`src/rtl/sar_adc_pkg.sv`:
```
// Shared definitions for consumers of the 10-bit SAR ADC core.
package sar_adc_pkg;

    // Result width of the SAR core
    localparam int NOB_DEF = 10;

    typedef enum logic {
        COLLECT = 1'b0,
        COMMIT  = 1'b1
    } avg_state_t;

    // Accumulator width that holds 2^log2_avg full-scale samples without overflow
    function automatic int acc_width(input int nob, input int log2_avg);
        return nob + log2_avg;
    endfunction

endpackage

```
`src/rtl/sar_eoc_edge.sv`:
```
// EOC rising-edge detector: a level EOC held high counts as one sample.
module sar_eoc_edge (
    input  logic clk,
    input  logic rst,
    input  logic en,
    input  logic eoc,
    output logic take
);

    logic eoc_q;

    // Previous-cycle EOC level, tracked regardless of enable
    always_ff @(posedge clk or negedge rst) begin
        if (!rst) eoc_q <= 1'b0;
        else      eoc_q <= eoc;
    end

    assign take = en && eoc && !eoc_q;

endmodule

```
`src/rtl/sar_avg_collector.sv`:
```
// Averages 2^LOG2_AVG SAR conversions and offers the result over valid/ready.
// Optional macro SAR_AVG_ROUND_EN selects round-half-up (saturated) instead of truncation.
module sar_avg_collector
    import sar_adc_pkg::*;
#(
    parameter int NOB      = NOB_DEF,
    parameter int LOG2_AVG = 2
) (
    input  logic                clk,
    input  logic                rst,
    input  logic                en,
    input  logic [NOB-1:0]      adc_data,
    input  logic                adc_eoc,
    output logic [NOB-1:0]      avg_data,
    output logic                avg_valid,
    input  logic                avg_ready,
    output logic [LOG2_AVG-1:0] smp_cnt,
    output logic                overrun,
    input  logic                ovr_clr
);

    localparam int ACC_W = acc_width(NOB, LOG2_AVG);
    localparam logic [LOG2_AVG-1:0] CNT_LAST = '1;
    localparam logic [LOG2_AVG-1:0] CNT_ONE  = LOG2_AVG'(1);

    avg_state_t       state, state_nxt;
    logic             take;
    logic             commit;
    logic [ACC_W-1:0] acc;
    logic [NOB-1:0]   avg_calc;

    sar_eoc_edge u_eoc_edge (
        .clk  (clk),
        .rst  (rst),
        .en   (en),
        .eoc  (adc_eoc),
        .take (take)
    );

    // State register
    always_ff @(posedge clk or negedge rst) begin
        if (!rst) state <= COLLECT;
        else      state <= state_nxt;
    end

    // Next state: COMMIT lasts exactly one cycle after the last sample of a block
    always_comb begin
        state_nxt = COLLECT;
        commit    = (state == COMMIT);
        if (en && take && (smp_cnt == CNT_LAST))
            state_nxt = COMMIT;
    end

    // Accumulator and sample counter; count 0 means "first of block, load".
    // During COMMIT the count has already wrapped, so a new edge starts the next block.
    always_ff @(posedge clk or negedge rst) begin
        if (!rst) begin
            acc     <= '0;
            smp_cnt <= '0;
        end else if (!en) begin
            acc     <= '0;
            smp_cnt <= '0;
        end else if (take) begin
            acc     <= (smp_cnt == '0) ? ACC_W'(adc_data) : acc + ACC_W'(adc_data);
            smp_cnt <= smp_cnt + CNT_ONE;
        end
    end

`ifdef SAR_AVG_ROUND_EN
    localparam logic [ACC_W:0] RND_HALF = (ACC_W+1)'(1) << (LOG2_AVG - 1);
    logic [ACC_W:0]        sum_rnd;
    logic [NOB:0]          avg_wide;
    logic [LOG2_AVG-1:0]   lsb_unused;

    // Round half up, clamp to full scale
    always_comb begin
        sum_rnd    = {1'b0, acc} + RND_HALF;
        avg_wide   = sum_rnd[ACC_W:LOG2_AVG];
        lsb_unused = sum_rnd[LOG2_AVG-1:0];
        avg_calc   = avg_wide[NOB] ? '1 : avg_wide[NOB-1:0];
    end
`else
    logic [LOG2_AVG-1:0] lsb_unused;

    // Truncating divide by 2^LOG2_AVG
    always_comb begin
        avg_calc   = acc[ACC_W-1:LOG2_AVG];
        lsb_unused = acc[LOG2_AVG-1:0];
    end
`endif

    // Output register: load on commit if free or being drained this cycle, else flag overrun
    always_ff @(posedge clk or negedge rst) begin
        if (!rst) begin
            avg_data  <= '0;
            avg_valid <= 1'b0;
            overrun   <= 1'b0;
        end else begin
            if (commit && (!avg_valid || avg_ready)) begin
                avg_data  <= avg_calc;
                avg_valid <= 1'b1;
            end else if (avg_valid && avg_ready) begin
                avg_valid <= 1'b0;
            end
            if (commit && avg_valid && !avg_ready) overrun <= 1'b1;
            else if (ovr_clr)                      overrun <= 1'b0;
        end
    end

endmodule

```
`config.mk`:
```
export PLATFORM = asap7
export DESIGN_NAME = sar_avg_collector
export DESIGN_NICKNAME = d
export VERILOG_FILES = /design/src/rtl/sar_adc_pkg.sv /design/src/rtl/sar_eoc_edge.sv /design/src/rtl/sar_avg_collector.sv
export SDC_FILE = /design/constraint.sdc
export NUM_CORES = 1
export LEC_CHECK = 0
export BUFFER_PORTS_ARGS = -buffer_cell BUFx4_ASAP7_75t_R
export CORE_ASPECT_RATIO = 0.8
export CORE_UTILIZATION = 62
export CORNER = TC
export CTS_BUF_LIST = BUFx4_ASAP7_75t_R BUFx8_ASAP7_75t_R BUFx16f_ASAP7_75t_R
export DETAILED_ROUTE_END_ITERATION = 6
export GPL_ROUTABILITY_DRIVEN = 0
export PLACE_DENSITY = 0.93
export SYNTH_ARGS = -nofsm -noshare
export SYNTH_HDL_FRONTEND = slang
export SYNTH_SLANG_ARGS = --single-unit
```
`constraint.sdc`:
```
# times in ps, capacitances in fF
create_clock -name clk -period 820 [get_ports clk]
set_clock_uncertainty 20 [all_clocks]
set_input_delay 82 -clock clk [delete_from_list [all_inputs] [get_ports clk]]
set_output_delay 82 -clock clk [all_outputs]
set_load 2 [all_outputs]
```
## Yosys cells after proc, flatten, opt, wreduce, memory -nomap -nowiden

Index checks and enable logic that the tools add are counted.

| operators by class | value |
|---|---|
| add/sub/neg operators | 2 |
| mux-type cells | 10 |
| reductions and logical operators | 15 |
| equal/unequal tests | 2 |

Operator list:

| kind | count |
|---|---|
| 2-to-1 mux 12 bit | 3 |
| adder 12 x 10 -> 12 bit | 1 |
| logical AND 1 bit | 8 |
| 2-to-1 mux 1 bit | 5 |
| 2-to-1 mux 2 bit | 2 |
| nonzero test 2 bit | 2 |
| logical NOT 1 bit | 3 |
| adder 2 x 1 -> 2 bit (second input constant) | 1 |
| == test 2 bit (second input constant) | 1 |
| logical NOT 2 bit | 1 |
| inequality test 2 x 1 -> 1 bit (second input constant) | 1 |
| logical OR 1 bit | 1 |

| word-level totals | value |
|---|---|
| word-level logic and storage cells | 36 |
| output and inout bits | 14 |
| flip-flop bits (word level) | 28 |
| input bits | 16 |

## Logic depth before layout (Yosys ltp)

Gate-level depths: netlist (run 1).

| logic depth | value |
|---|---|
| depth in word-level cells | 5 |
| depth in mapped cells | 11 |
| mapped depth without buffers | 11 |

## Cells and area by module

Synthesis (run 1) repeated with hierarchy kept, for this count alone.

| unflattened totals | value |
|---|---|
| cell total of the unflattened synthesis | 251 |
| area total of the unflattened synthesis | 31.828 µm² |

By module, submodules not included:

| module | instances | cells each | area each (µm²) | sequential area each (µm²) |
|---|---|---|---|---|
| sar_avg_collector | 1 | 248 | 31.303 | 10.235 |
| sar_eoc_edge | 1 | 3 | 0.525 | 0.379 |

## Worst setup path before layout (run 1)

Ideal clock, no wire load.

| path | value |
|---|---|
| kind | input port to flip-flop |
| start | in adc_data[0] |
| end | reg acc[6] |
| buffers on the path | 0 |
| arrival | 348.3 ps |
| slack | 442.9 ps |
| cell stages on the path | 10 |
| data required time | 791.2 ps |
| path through | AND2x2 > FAx1 > INVx1 > MAJx2 > MAJx2 > AO22x1 > XNOR2x2 > AND2x2 > XNOR2x2 > AO22x1 |

| between the ends | value |
|---|---|
| word-level cells in the longest chain between the ends | 4 |

RTL lines:

| element | RTL line | source |
|---|---|---|
| start: declaration | sar_avg_collector.sv:12 | `input logic [NOB-1:0] adc_data,` |
| adder 12 x 10 -> 12 bit | sar_avg_collector.sv:64 | `acc <= (smp_cnt == '0) ? ACC_W'(adc_data) : acc + ACC_W'(adc_data);` |
| 2-to-1 mux 12 bit | sar_avg_collector.sv:64 |  |
| 2-to-1 mux 12 bit | sar_avg_collector.sv:63 | `end else if (take) begin` |
| 2-to-1 mux 12 bit | sar_avg_collector.sv:60 | `end else if (!en) begin` |
| end signal: assignment | sar_avg_collector.sv:64 |  |
| end: declaration | sar_avg_collector.sv:29 | `logic [ACC_W-1:0] acc;` |

Every way passes these cells. The select of a mux whose other input is x is not followed.
A chain may end at the register's enable or synchronous reset.

## Worst setup path after layout (run 1)

| path | value |
|---|---|
| start | reg acc[0] |
| end | reg acc[6] |

| between the ends | value |
|---|---|
| word-level cells in the longest chain between the ends | 4 |

RTL lines:

| element | RTL line |
|---|---|
| adder 12 x 10 -> 12 bit | sar_avg_collector.sv:64 |
| 2-to-1 mux 12 bit | sar_avg_collector.sv:64 |
| 2-to-1 mux 12 bit | sar_avg_collector.sv:63 |
| 2-to-1 mux 12 bit | sar_avg_collector.sv:60 |

Every way passes these cells. The select of a mux whose other input is x is not followed.

==> summary.txt, run 1 <==
Run status
  – Run status: finished clean

Power
  – IR drop worst, VDD: 0.001079 V
  – LEAKAGE: 24.75 nW
  – Power per cell area: 2247 mW/mm^2
  – Final total power: 74.90 uW

Critical path
  – Worst r2r dst: acc[6]
  – Worst path max stage delay: 68 ps
  – Launch point of the worst path: acc[0]
  – Crit-path slowest cell: DFFASRHQNx1
  – Startpoint types: flip-flop
  – Reg-to-reg startpoint: acc[0]
  – Worst r2r path cells: 11
  – Crit path DAT: 428 ps
  – Maximum net fanout on the critical path: 3
  – CP bufs+invs: 2
  – Kind of capture point of the worst setup path: flip-flop
  – Cell-by-cell listing of the critical path: INVx1, AND2x2, FAx1, INVx1, MAJx2, MAJx2, AO22x1, XNOR2x2, AND2x2, XNOR2x2, AO22x1
  – Crit path kind: reg -> reg
  – Family of cells with the greatest summed delay on the critical path: adder cells
  – Worst Path Required: 853 ps
  – Worst R2R Setup Slack: 425 ps

Floorplanning
  – Io pins: 30
  – Die width: approximately 9.5 um
  – Standard cell core area: about 42 um^2
  – Y dimension of the die: approximately 8.0 um
  – Row count: 21
  – Starting Density: 0.6598
  – DIE AREA: 75.94 um^2

Placed design
  – HPWL reported at the end of detailed placement: 391.1 um
  – Placed Cells: 304
  – Area after DPL: 32.95 um^2
  – Worst setup timing slack at the placement stage: between 400 and 500 ps
  – Port Buf Inserts: 29

Global route
  – Wire length of the first global-routing pass: roughly 860 um
  – M4 Track Usage GR: 0.02879
  – Gr busiest metal: M2
  – Largest net degree at the start of global routing: 29
  – M3 Use GR: 0.1841
  – Global routing usage on M2: 0.1864
  – Grt ovf: 0
  – Global-route usage over all layers: 0.08657
  – Vias in the first global route: 1940

Clock tree
  – Clock tree from TritonCTS: built
  – Reg clk slew, reported paths: 29 ps
  – CTS sink count: 28
  – CTS buffer count: 3
  – Source-to-sink clock delay at the later pin of the worst-skew pair: between 50 and 60 ps
  – Buffers from clock root to sink, at most: 2
  – # hold bufs at CTS: 0
  – Total setup buffers inserted after CTS: 0
  – H-tree depth: 1
  – Number of gates resized after CTS: 0
  – Clock tree root buffer cell: BUFx4

Cells and area
  – Share of final-layout standard cells stronger than drive strength 1: 0.3421
  – Fin util: 0.7888
  – Area delta synth->final: 19.56%
  – Number of diodes added for antenna fixing: 0
  – Net count reported at finish: 284
  – Final Instance Count excl. Fillers: 308
  – Post-route cell area: ~33 um^2

Timing
  – Final setup slack of the worst path: 424.9 ps
  – Max-slew headroom at the worst pin: 0.7074
  – Hold Slack: 9.131 ps
  – Final cycle utilization of the critical path: 0.4818
  – Finish-stage setup viols: 0
  – Summed negative setup slack over all endpoints: 0 ps
  – Number of hold-slack violations in the final timing report: 0
  – Number of pins with negative max-slew slack in the final report: 0
  – Unrepaired setup endpoints after global routing: false
  – Final period demand of the worst path: about 400 ps
  – Transition at the pin with the smallest max-transition slack: 93.64 ps
  – Peak Freq: 2531 MHz

Yosys
  – Most used DFF post-synth: DFFASRHQNx1
  – Yosys top cell area share: 0.3808
  – Top cells by area, synth: DFFASRHQNx1, XNOR2x2, INVx1
  – Yosys warns: 1
  – Number of register bits inferred by synthesis: 28
  – Synthesized area per cell: 0.1327 um^2
  – Sequential element share of the synthesized area: 0.3808
  – Number of unique standard cell types used by synthesis: 29
  – Cells after Synth: 210
  – Async SR Flop Fraction: 1.000
  – Synth area leader: DFFASRHQNx1
  – Post-synthesis instance area: 27.88 um^2

Job
  – Number of violations of the max-capacitance limit: 0

Detailed routing
  – Starting DRC count in detailed routing: 16
  – Via total after detailed routing: 2013
  – Residual DRC count: 0
  – Number of optimization iterations in the first detailed-route pass: 2
  – Post-detailed-routing wire length: between 500 and 600 um
  – Wire per inst: 1.636 um
  – Post-DRT Antenna Nets: 0
  – Via density: roughly 6.5

Hold path
  – HP Class: in -> async
## routing by layer
layer,routed length [um],vias to the layer above
M1,-,787
M2,165,1069
M3,263,138
M4,59,19
M5,15,0
M6,0,0
M7,0,-
## synthesized netlist by cell type, types with 3 or more instances
master        n
NAND2x1      16
DFFASRHQNx1  28
OR3x1        15
AO22x1       11
AO32x1        4
INVx1        37
OAI21x1       4
AND3x1       10
XNOR2x2      14
OA21x2       13
OA211x2       3
AO21x1       13
AND2x2       15
MAJx2         7
BUFx2         4
## power by group
group	leakage (nW)	internal, mW	switching (mW)
registers	4.33	0.0283	0.00199
logic	20.0	0.0126	0.0121
clock network	0.435	0.00723	0.0127
## cells in the final DEF, fill, tap and decap left out
cell type	synthesis	routed
XNOR2x1	1	1
AO22x1	11	11
AO222x2	1	1
INVx3	0	1
OA222x2	1	1
AO32x1	4	4
NOR2x1	2	2
AOI21x1	1	1
XOR2x2	1	1
DFFASRHQNx1	28	28
OR3x1	15	15
INVx4	1	1
XNOR2x2	14	14
AND4x1	1	1
AND2x2	15	15
OA21x2	13	13
BUFx4	0	32
FAx1	1	1
AO21x1	13	13
NAND2x1	16	16
AO211x2	1	1
INVx1	37	37
AND3x1	10	10
OR2x2	1	1
MAJx2	7	7
NAND3x1	1	1
TIEHIx1	1	28
OA211x2	3	3
OR4x1	2	2
OAI21x1	4	4
## logic make-up after synthesis
kind of cell / count (synthesis) / share of synthesized area
AND/OR/NAND/NOR: 63 / 0.2019
flip-flops: 28 / 0.3808
other: 1 / 0.001569
buffers and inverters: 42 / 0.07165
adder cells (fa/ha/maj): 8 / 0.04027
AO/OA/AOI/OAI: 52 / 0.2113
XOR/XNOR: 16 / 0.09257
## worst max path at each step
stage	cells past startpoint	end	slack (ps)
2_1_floorplan	10	acc[6]	443
3_3_place_gp	11	acc[6]	411
3_5_place_dp	11	acc[6]	405
4_1_cts	11	acc[6]	426
5_1_grt	11	acc[8]	418
6_report	11	acc[6]	425
## cell type report
| class | count | area, um^2 |
|---|---|---|
| multi-input combinational | 139 | 15.22 |
| sequential | 28 | 10.61 |
| fill | 222 | 8.923 |
| timing repair buffer | 29 | 2.960 |
| inverter | 38 | 1.706 |
| tap | 42 | 1.225 |
| tie | 28 | 1.225 |
| clock buffer | 3 | 0.3062 |
| clock inverter | 1 | 0.07290 |
## flip-flops by register name, summed over array words and instances (netlist names)
signal and flops:
smp_cnt 2, avg_data 10, avg_valid 1, overrun 1, acc 12, u_eoc_edge.eoc_q 1
commit 1
## worst reg2reg max path: cells and delay by family (launching register included)
| kind | cells | stage delay [ps] |
|---|---|---|
| XOR/XNOR | 2 | 62 |
| AND/OR/NAND/NOR | 2 | 45 |
| buffers and inverters | 2 | 46 |
| adder cells (fa/ha/maj) | 3 | 96 |
| AO/OA/AOI/OAI | 2 | 54 |
| flip-flops | 1 | 68 |
No activity file was read; power rests on OpenSTA's default activity.
==> inputs of run 2 (changes only) <==
--- a/config.mk
+++ b/config.mk
@@ -7,12 +7,12 @@
 export LEC_CHECK = 0
 export BUFFER_PORTS_ARGS = -buffer_cell BUFx4_ASAP7_75t_R
 export CORE_ASPECT_RATIO = 0.8
-export CORE_UTILIZATION = 62
+export CORE_UTILIZATION = 58
 export CORNER = TC
 export CTS_BUF_LIST = BUFx4_ASAP7_75t_R BUFx8_ASAP7_75t_R BUFx16f_ASAP7_75t_R
 export DETAILED_ROUTE_END_ITERATION = 6
 export GPL_ROUTABILITY_DRIVEN = 0
-export PLACE_DENSITY = 0.93
+export PLACE_DENSITY = 0.89
 export SYNTH_ARGS = -nofsm -noshare
 export SYNTH_HDL_FRONTEND = slang
 export SYNTH_SLANG_ARGS = --single-unit
==> constraint.sdc (replaced) <==
# times in ps, capacitances in fF
create_clock -name clk -period 380 [get_ports clk]
set_clock_uncertainty 20 [all_clocks]
set_input_delay 38 -clock clk [delete_from_list [all_inputs] [get_ports clk]]
set_output_delay 38 -clock clk [all_outputs]
set_load 2 [all_outputs]
==> run 2 against run 1 <==
  * Flip-flop and latch count stayed put
  * Critical path depth stayed put
  * Total power is 120% higher
  * Global-route usage is 0.51 points lower
  * Design area is 3.9% higher
  * Sequential power is 120% higher
  * Combinational power is 130% higher
  * Setup slack worse by 420 ps
  * Via count is 2.7% higher
  * Critical path type unchanged
  * Largest cell class unchanged
==> summary.txt, run 2 (same netlist as run 1, synthesis figures left out) <==
Power
  – LEAKAGE: 26.53 nW (+7.2%)
  – Power per cell area: 4760 mW/mm^2 (+110%)
  – IR drop worst, VDD: 0.002346 V (+120%)
  – Final total power: 164.8 uW (+120%)

Floorplanning
  – Die width: 9.751 um (+2.7%)
  – Row count: 22 (+4.8%)
  – Starting Density: 0.6078 (-0.05201)
  – DIE AREA: 79.97 um^2 (+5.3%)
  – Y dimension of the die: 8.201 um (+2.6%)
  – Io pins: 30 (unchanged)
  – Standard cell core area: 45.87 um^2 (+8.6%)

Clock tree
  – Clock tree root buffer cell: BUFx4
  – Buffers from clock root to sink, at most: 2 (unchanged)
  – H-tree depth: 1 (unchanged)
  – CTS sink count: 28 (unchanged)
  – CTS buffer count: 3 (unchanged)
  – Clock tree from TritonCTS: built
  – Source-to-sink clock delay at the later pin of the worst-skew pair: 56 ps (about the same)
  – Reg clk slew, reported paths: 30 ps (about the same)

Critical path
  – Worst r2r path cells: 11 (unchanged)
  – Reg-to-reg startpoint: acc[0]
  – Crit-path slowest cell: DFFASRHQNx1
  – Worst R2R Setup Slack: 3 ps (-422 ps)
  – Maximum net fanout on the critical path: 3 (unchanged)
  – Dominant cell type by count on the critical path: MAJx2
  – Cell-by-cell listing of the critical path: INVx1, AND2x2, FAx1, INVx1, MAJx2, MAJx2, AO21x1, MAJx2, MAJx2, AOI21x1, OA21x2
  – Worst r2r dst: acc[10]
  – Worst Path Required: 403 ps (-450 ps)
  – Kind of capture point of the worst setup path: flip-flop
  – Crit path kind: reg -> reg
  – Crit path DAT: 400 ps (-28 ps)
  – Worst path max stage delay: 65 ps (-3 ps)
  – Startpoint types: flip-flop

Timing
  – Hold Slack: 2.463 ps (-6.667 ps)
  – Max-slew headroom at the worst pin: 0.6322 (-0.07512)
  – Final period demand of the worst path: 377.1 ps (-17.97 ps)
  – Final cycle utilization of the critical path: 0.9925 (+0.5106)
  – Transition at the pin with the smallest max-transition slack: 117.7 ps (+24.04 ps)
  – Number of pins with negative max-slew slack in the final report: 0 (unchanged)
  – Final setup slack of the worst path: 2.860 ps (-422.0 ps)
  – Number of hold-slack violations in the final timing report: 0 (unchanged)
  – Unrepaired setup endpoints after global routing: true
  – Peak Freq: 2652 MHz (+4.8%)
  – Finish-stage setup viols: 0 (unchanged)
  – Summed negative setup slack over all endpoints: 0 ps (unchanged)

Cells and area
  – Most common cell after layout, fill and taps aside: INVx1
  – Number of flip-flops in the largest register: 12 (unchanged)
  – Fin util: 0.7549 (-0.03389)
  – Register with the highest flop count: acc
  – Top Registers: acc x12, avg_data x10, smp_cnt x2
  – Final Instance Count excl. Fillers: 325 (+5.5%)
  – Share of final-layout standard cells stronger than drive strength 1: 0.3808 (+0.03868)
  – Number of diodes added for antenna fixing: 0 (unchanged)
  – Post-route cell area: 34.63 um^2 (+3.9%)
  – Highest-count cells in the layout ignoring fill and taps: INVx1, BUFx4, DFFASRHQNx1, TIEHIx1, NAND2x1
  – Filler cell count in the final layout: 227 (+2.3%)
  – Net count reported at finish: 299 (+5.3%)
  – Area delta synth->final: 24.22%

Detailed routing
  – Routed wl M4: 45 um (-24%)
  – Post-DRT Antenna Nets: 0 (unchanged)
  – Wire per inst: 1.563 um (-4.5%)
  – Number of optimization iterations in the first detailed-route pass: 3 (+1)
  – Starting DRC count in detailed routing: 33 (+17)
  – Post-detailed-routing wire length: 508 um (+0.79%)
  – Residual DRC count: 0 (unchanged)
  – M3 wirelength from detailed routing: 253 um (-3.8%)
  – Via total after detailed routing: 2068 (+2.7%)
  – Total routed wire length on the M2 layer: 198 um (+20%)
  – Via density: 6.363 (-2.6%)

Global route
  – M3 Use GR: 0.1695 (-0.01466)
  – Largest net degree at the start of global routing: 29 (unchanged)
  – Grt ovf: 0 (unchanged)
  – Vias in the first global route: 2005 (+3.4%)
  – Wire length of the first global-routing pass: 865 um (+0.82%)
  – M4 Track Usage GR: 0.02783 (-0.0009557)
  – Global-route usage over all layers: 0.08143 (-0.005137)
  – Global routing usage on M2: 0.1840 (-0.002442)
  – Gr busiest metal: M2

Placed design
  – Port Buf Inserts: 29 (unchanged)
  – HPWL reported at the end of detailed placement: 388.8 um (-0.59%)
  – Placed Cells: 308 (+1.3%)
  – Area after DPL: 33.18 um^2 (+0.71%)
  – Worst setup timing slack at the placement stage: -1.632 ps (-406.3 ps)

Hold path
  – HP Class: in -> reg
  – Launch instance of the worst min-delay path: adc_eoc
  – Hold Crit Endpoint: u_eoc_edge.eoc_q
  – Number of cells on the worst hold path: 3

Run status
  – Run status: finished clean

Job
  – Number of violations of the max-capacitance limit: 0 (unchanged)
-- run 2: cell types whose count changed in the layout (fill, tap and decap cells not counted), sizes merged --
cell | previous run | this run
BUF | 32 | 47
-- run 2: repair_timing --
| item | in CTS | in global routing |
|---|---|---|
| endpoints found under the setup margin | 3 | 3 |
| setup buffers | 1 | 2 |
| gates resized for setup | 0 | 2 |
| hold endpoints to repair | 32 | 0 |
| hold buffers | 10 | 0 |
-- run 2: final cells by class --
class / instances / area (um^2) / area share
Tie cell: 28 / 1.225 / 0.03537
Sequential cell: 28 / 10.61 / 0.3065
Clock buffer: 3 / 0.3062 / 0.008842
Clock inverter: 1 / 0.07290 / 0.002105
Tap cell: 44 / 1.283 / 0.03705
Multi-Input combinational cell: 139 / 15.29 / 0.4417
Inverter: 38 / 1.706 / 0.04926
Timing Repair Buffer: 44 / 4.126 / 0.1192
-- run 2: worst max-delay path, delay by kind of cell (launching register included) --
family / cells / cell delay, ps
AOI/OAI and AO/OA: 3 / 64
adders and majority gates: 5 / 152
buffers and inverters: 2 / 38
DFF: 1 / 65
and+or+nand+nor: 1 / 25
-- run 2: layer usage --
metal / share of wire / vias to the layer above
M7: 0 / -
M6: 0 / 0
M4: 0.089 / 13
M3: 0.50 / 110
M5: 0.022 / 0
M2: 0.39 / 1128
M1: - / 817
-- run 2: where the power goes --
part           internal, mW  switching [mW]
clock                0.0156          0.0273
sequential           0.0611         0.00413
combinational        0.0297          0.0269
-- run 2: how the worst max path moves through the flow --
stage               startpoint      end  slack, ps  cells past startpoint
floorplan               acc[0]   acc[6]          6                     11
global placement        acc[0]   acc[6]          5                     11
detailed placement      acc[0]   acc[8]         -2                     11
CTS                     acc[0]   acc[6]          1                     11
global route            acc[0]  acc[10]         -5                     11
finish                  acc[0]  acc[10]          3                     11
==> inputs of run 3 (changes only) <==
--- a/config.mk
+++ b/config.mk
@@ -7,12 +7,13 @@
 export LEC_CHECK = 0
 export BUFFER_PORTS_ARGS = -buffer_cell BUFx4_ASAP7_75t_R
 export CORE_ASPECT_RATIO = 0.8
-export CORE_UTILIZATION = 58
+export CORE_UTILIZATION = 62
 export CORNER = TC
 export CTS_BUF_LIST = BUFx4_ASAP7_75t_R BUFx8_ASAP7_75t_R BUFx16f_ASAP7_75t_R
 export DETAILED_ROUTE_END_ITERATION = 6
 export GPL_ROUTABILITY_DRIVEN = 0
-export PLACE_DENSITY = 0.89
+export PLACE_DENSITY = 0.93
+export SLEW_MARGIN = 20
 export SYNTH_ARGS = -nofsm -noshare
 export SYNTH_HDL_FRONTEND = slang
 export SYNTH_SLANG_ARGS = --single-unit
==> constraint.sdc (replaced) <==
# times in ps, capacitances in fF
create_clock -name clk -period 450 [get_ports clk]
set_clock_uncertainty 20 [all_clocks]
set_input_delay 45 -clock clk [delete_from_list [all_inputs] [get_ports clk]]
set_output_delay 45 -clock clk [all_outputs]
set_load 2 [all_outputs]
==> run 3 against run 2 <==
  * Count of clock-buffer cells in the layout unchanged
  * Global-route usage about the same
  * Design area decreased by 1.6%
  * Core utilization increased by 5.1 points
==> summary.txt, run 3 (same netlist as run 1, synthesis figures left out) <==
Cells and area
  – Register with the highest flop count: acc
  – Post-route cell area: 34.06 um^2 (-1.6%)
  – Top Registers: acc x12, avg_data x10, smp_cnt x2
  – Most common cell after layout, fill and taps aside: INVx1
  – Total area of sequential cells: 10.61 um^2 (unchanged)
  – Number of flip-flops in the largest register: 12 (unchanged)
  – Highest-count cells in the layout ignoring fill and taps: INVx1, BUFx4, DFFASRHQNx1, TIEHIx1, NAND2x1
  – Fin util: 0.8061 (+0.05115)
  – Total area of multi-input combinational cells: 15.22 um^2 (-0.48%)
  – Share of final-layout standard cells stronger than drive strength 1: 0.3659 (-0.01484)
  – Number of diodes added for antenna fixing: 0 (unchanged)
  – Filler cell count in the final layout: 186 (-18%)
  – Net count reported at finish: 294 (-1.7%)
  – Area delta synth->final: 22.18%

Floorplanning
  – Row count: 21 (-4.5%)
  – Io pins: 30 (unchanged)
  – DIE AREA: 75.94 um^2 (-5.0%)
  – Y dimension of the die: 7.997 um (-2.5%)
  – Die width: 9.496 um (-2.6%)
  – Starting Density: 0.6598 (+0.05201)
  – Standard cell core area: 42.25 um^2 (-7.9%)

Timing
  – Final period demand of the worst path: 392.8 ps (+15.68 ps)
  – Transition at the pin with the smallest max-transition slack: 119.8 ps (+2.159 ps)
  – Max-slew headroom at the worst pin: 0.6255 (-0.006746)
  – Final cycle utilization of the critical path: 0.8729 (-0.1195)
  – Finish-stage setup viols: 0 (unchanged)
  – Peak Freq: 2546 MHz (-4.0%)
  – Number of pins with negative max-slew slack in the final report: 0 (unchanged)
  – Hold Slack: 9.019 ps (+6.555 ps)
  – Number of hold-slack violations in the final timing report: 0 (unchanged)
  – Summed negative setup slack over all endpoints: 0 ps (unchanged)
  – Unrepaired setup endpoints after global routing: false

Detailed routing
  – Wire per inst: 1.560 um (-0.21%)
  – Post-detailed-routing wire length: 496 um (-2.4%)
  – Number of optimization iterations in the first detailed-route pass: 4 (+1)
  – Via total after detailed routing: 2085 (+0.82%)
  – Via density: 6.557 (+3.0%)
  – Routed wl M4: 52 um (+16%)
  – Total routed wire length on the M2 layer: 172 um (-13%)
  – Residual DRC count: 0 (unchanged)
  – Post-DRT Antenna Nets: 0 (unchanged)
  – M3 wirelength from detailed routing: 260 um (+2.8%)
  – Starting DRC count in detailed routing: 35 (+6.1%)

Clock tree
  – Source-to-sink clock delay at the later pin of the worst-skew pair: 56 ps (about the same)
  – Reg clk slew, reported paths: 31 ps (about the same)
  – H-tree depth: 1 (unchanged)
  – CTS sink count: 28 (unchanged)
  – Buffers from clock root to sink, at most: 2 (unchanged)
  – Clock tree root buffer cell: BUFx4
  – CTS buffer count: 3 (unchanged)
  – Number of gates resized after CTS: 0 (unchanged)
  – Total setup buffers inserted after CTS: 0 (-1)
  – Clock tree from TritonCTS: built
  – # hold bufs at CTS: 10 (unchanged)

Critical path
  – Kind of capture point of the worst setup path: flip-flop
  – Launch point of the worst path: acc[0]
  – Crit path DAT: 425 ps (+25 ps)
  – Worst r2r path cells: 11 (unchanged)
  – Maximum net fanout on the critical path: 3 (unchanged)
  – Crit path kind: reg -> reg
  – Worst Path Required: 482 ps (+79 ps)
  – Worst r2r dst: acc[6]
  – Reg-to-reg startpoint: acc[0]
  – Startpoint types: flip-flop
  – Worst R2R Setup Slack: 57 ps (+54 ps)

Global route
  – Grt ovf: 0 (unchanged)
  – Global-route usage over all layers: 0.08184 (+0.0004041)
  – Vias in the first global route: 1856 (-7.4%)
  – Wire length of the first global-routing pass: 818 um (-5.4%)
  – Largest net degree at the start of global routing: 29 (unchanged)

Power
  – Power per cell area: 4043 mW/mm^2 (-15%)
  – LEAKAGE: 25.50 nW (-3.9%)
  – Fraction of power spent switching nets: 0.3550 (+0.0009395)
  – Comb pwr share: 0.335 (-0.008)
  – IR drop worst, VDD: 0.001877 V (-20%)
  – Int Power: 88.79 uW (-17%)
  – Sequential share of power: 0.401 (+0.005)
  – Clock power frac: 0.264 (+0.003)
  – Net switching component of the power: 48.88 uW (-16%)

Placed design
  – Area after DPL: 32.95 um^2 (-0.70%)
  – Port Buf Inserts: 29 (unchanged)
  – HPWL reported at the end of detailed placement: 389.3 um (+0.13%)

Run status
  – Run status: finished clean

Hold path
  – Launch instance of the worst min-delay path: adc_eoc
  – HP Class: in -> reg
  – Hold Crit Endpoint: u_eoc_edge.eoc_q
  – Number of cells on the worst hold path: 3 (unchanged)

Job
  – Number of violations of the max-capacitance limit: 0 (unchanged)
==> run 3: changes by cell type in the layout (fill, tap and decap cells not counted) <==
cell / change
AO22x2: -1
BUFx3: -5
AND2x2: +1
AND2x4: -1
AO22x1: +1
==> run 3: cell type report <==
type,count,area share
tie cells,28,0.03596
clock inverters,1,0.002140
flip-flops and latches,28,0.3116
repair buffers,39,0.1083
clock buffers,3,0.008990
well taps,42,0.03596
inverters,38,0.05009
multi-input cells,139,0.4469
==> run 3: power groups by stage <==
stage	logic [mW]	registers, mW	clock network [mW]
3_3_place_gp	0.0440	0.0566	0
5_1_grt	0.0480	0.0555	0.0383
3_5_place_dp	0.0446	0.0567	0
4_1_cts	0.0460	0.0552	0.0367
6_report	0.0462	0.0552	0.0363
2_1_floorplan	0.0326	0.0562	0
==> run 3: how the worst max path moves through the flow <==
stage / endpoint / cells past startpoint / slack (ps)
after floorplan: acc[6] / 11 / 76
after global placement: acc[6] / 11 / 70
after detailed placement: acc[8] / 11 / 60
after CTS: acc[6] / 11 / 58
after global routing: acc[6] / 11 / 48
final: acc[6] / 11 / 57
==> run 3: through the flow <==
| stage | power [mW] | setup WS, ps | cells |
|---|---|---|---|
| after floorplan | 0.08886 | 75.93 | 237 |
| after global placement | 0.1006 | 69.85 | 304 |
| after detailed placement | 0.1013 | 60.34 | 304 |
| after CTS | 0.1378 | 58.19 | 318 |
| after global routing | 0.1419 | 47.86 | 318 |
| final | 0.1377 | 57.18 | 318 |
==> run 3: critical path, cell delays in order, from the launching register on <==
cell and delay [ps]:
DFFASRHQNx1 68, INVx1 17, AND2x2 25, FAx1 29, INVx1 26, MAJx2 33, MAJx2 31, AO22x1 30
XNOR2x2 29, AND2x2 20, XNOR2x2 34, AO22x1 25
==> run 3: metal layers <==
layer | track usage | vias up | part of all wire
M7 | 0 | - | 0
M6 | 0 | 0 | 0
M5 | 0.01705 | 0 | 0.022
M4 | 0.02607 | 16 | 0.10
M3 | 0.1723 | 126 | 0.52
M2 | 0.1833 | 1136 | 0.35
M1 | - | 807 | -
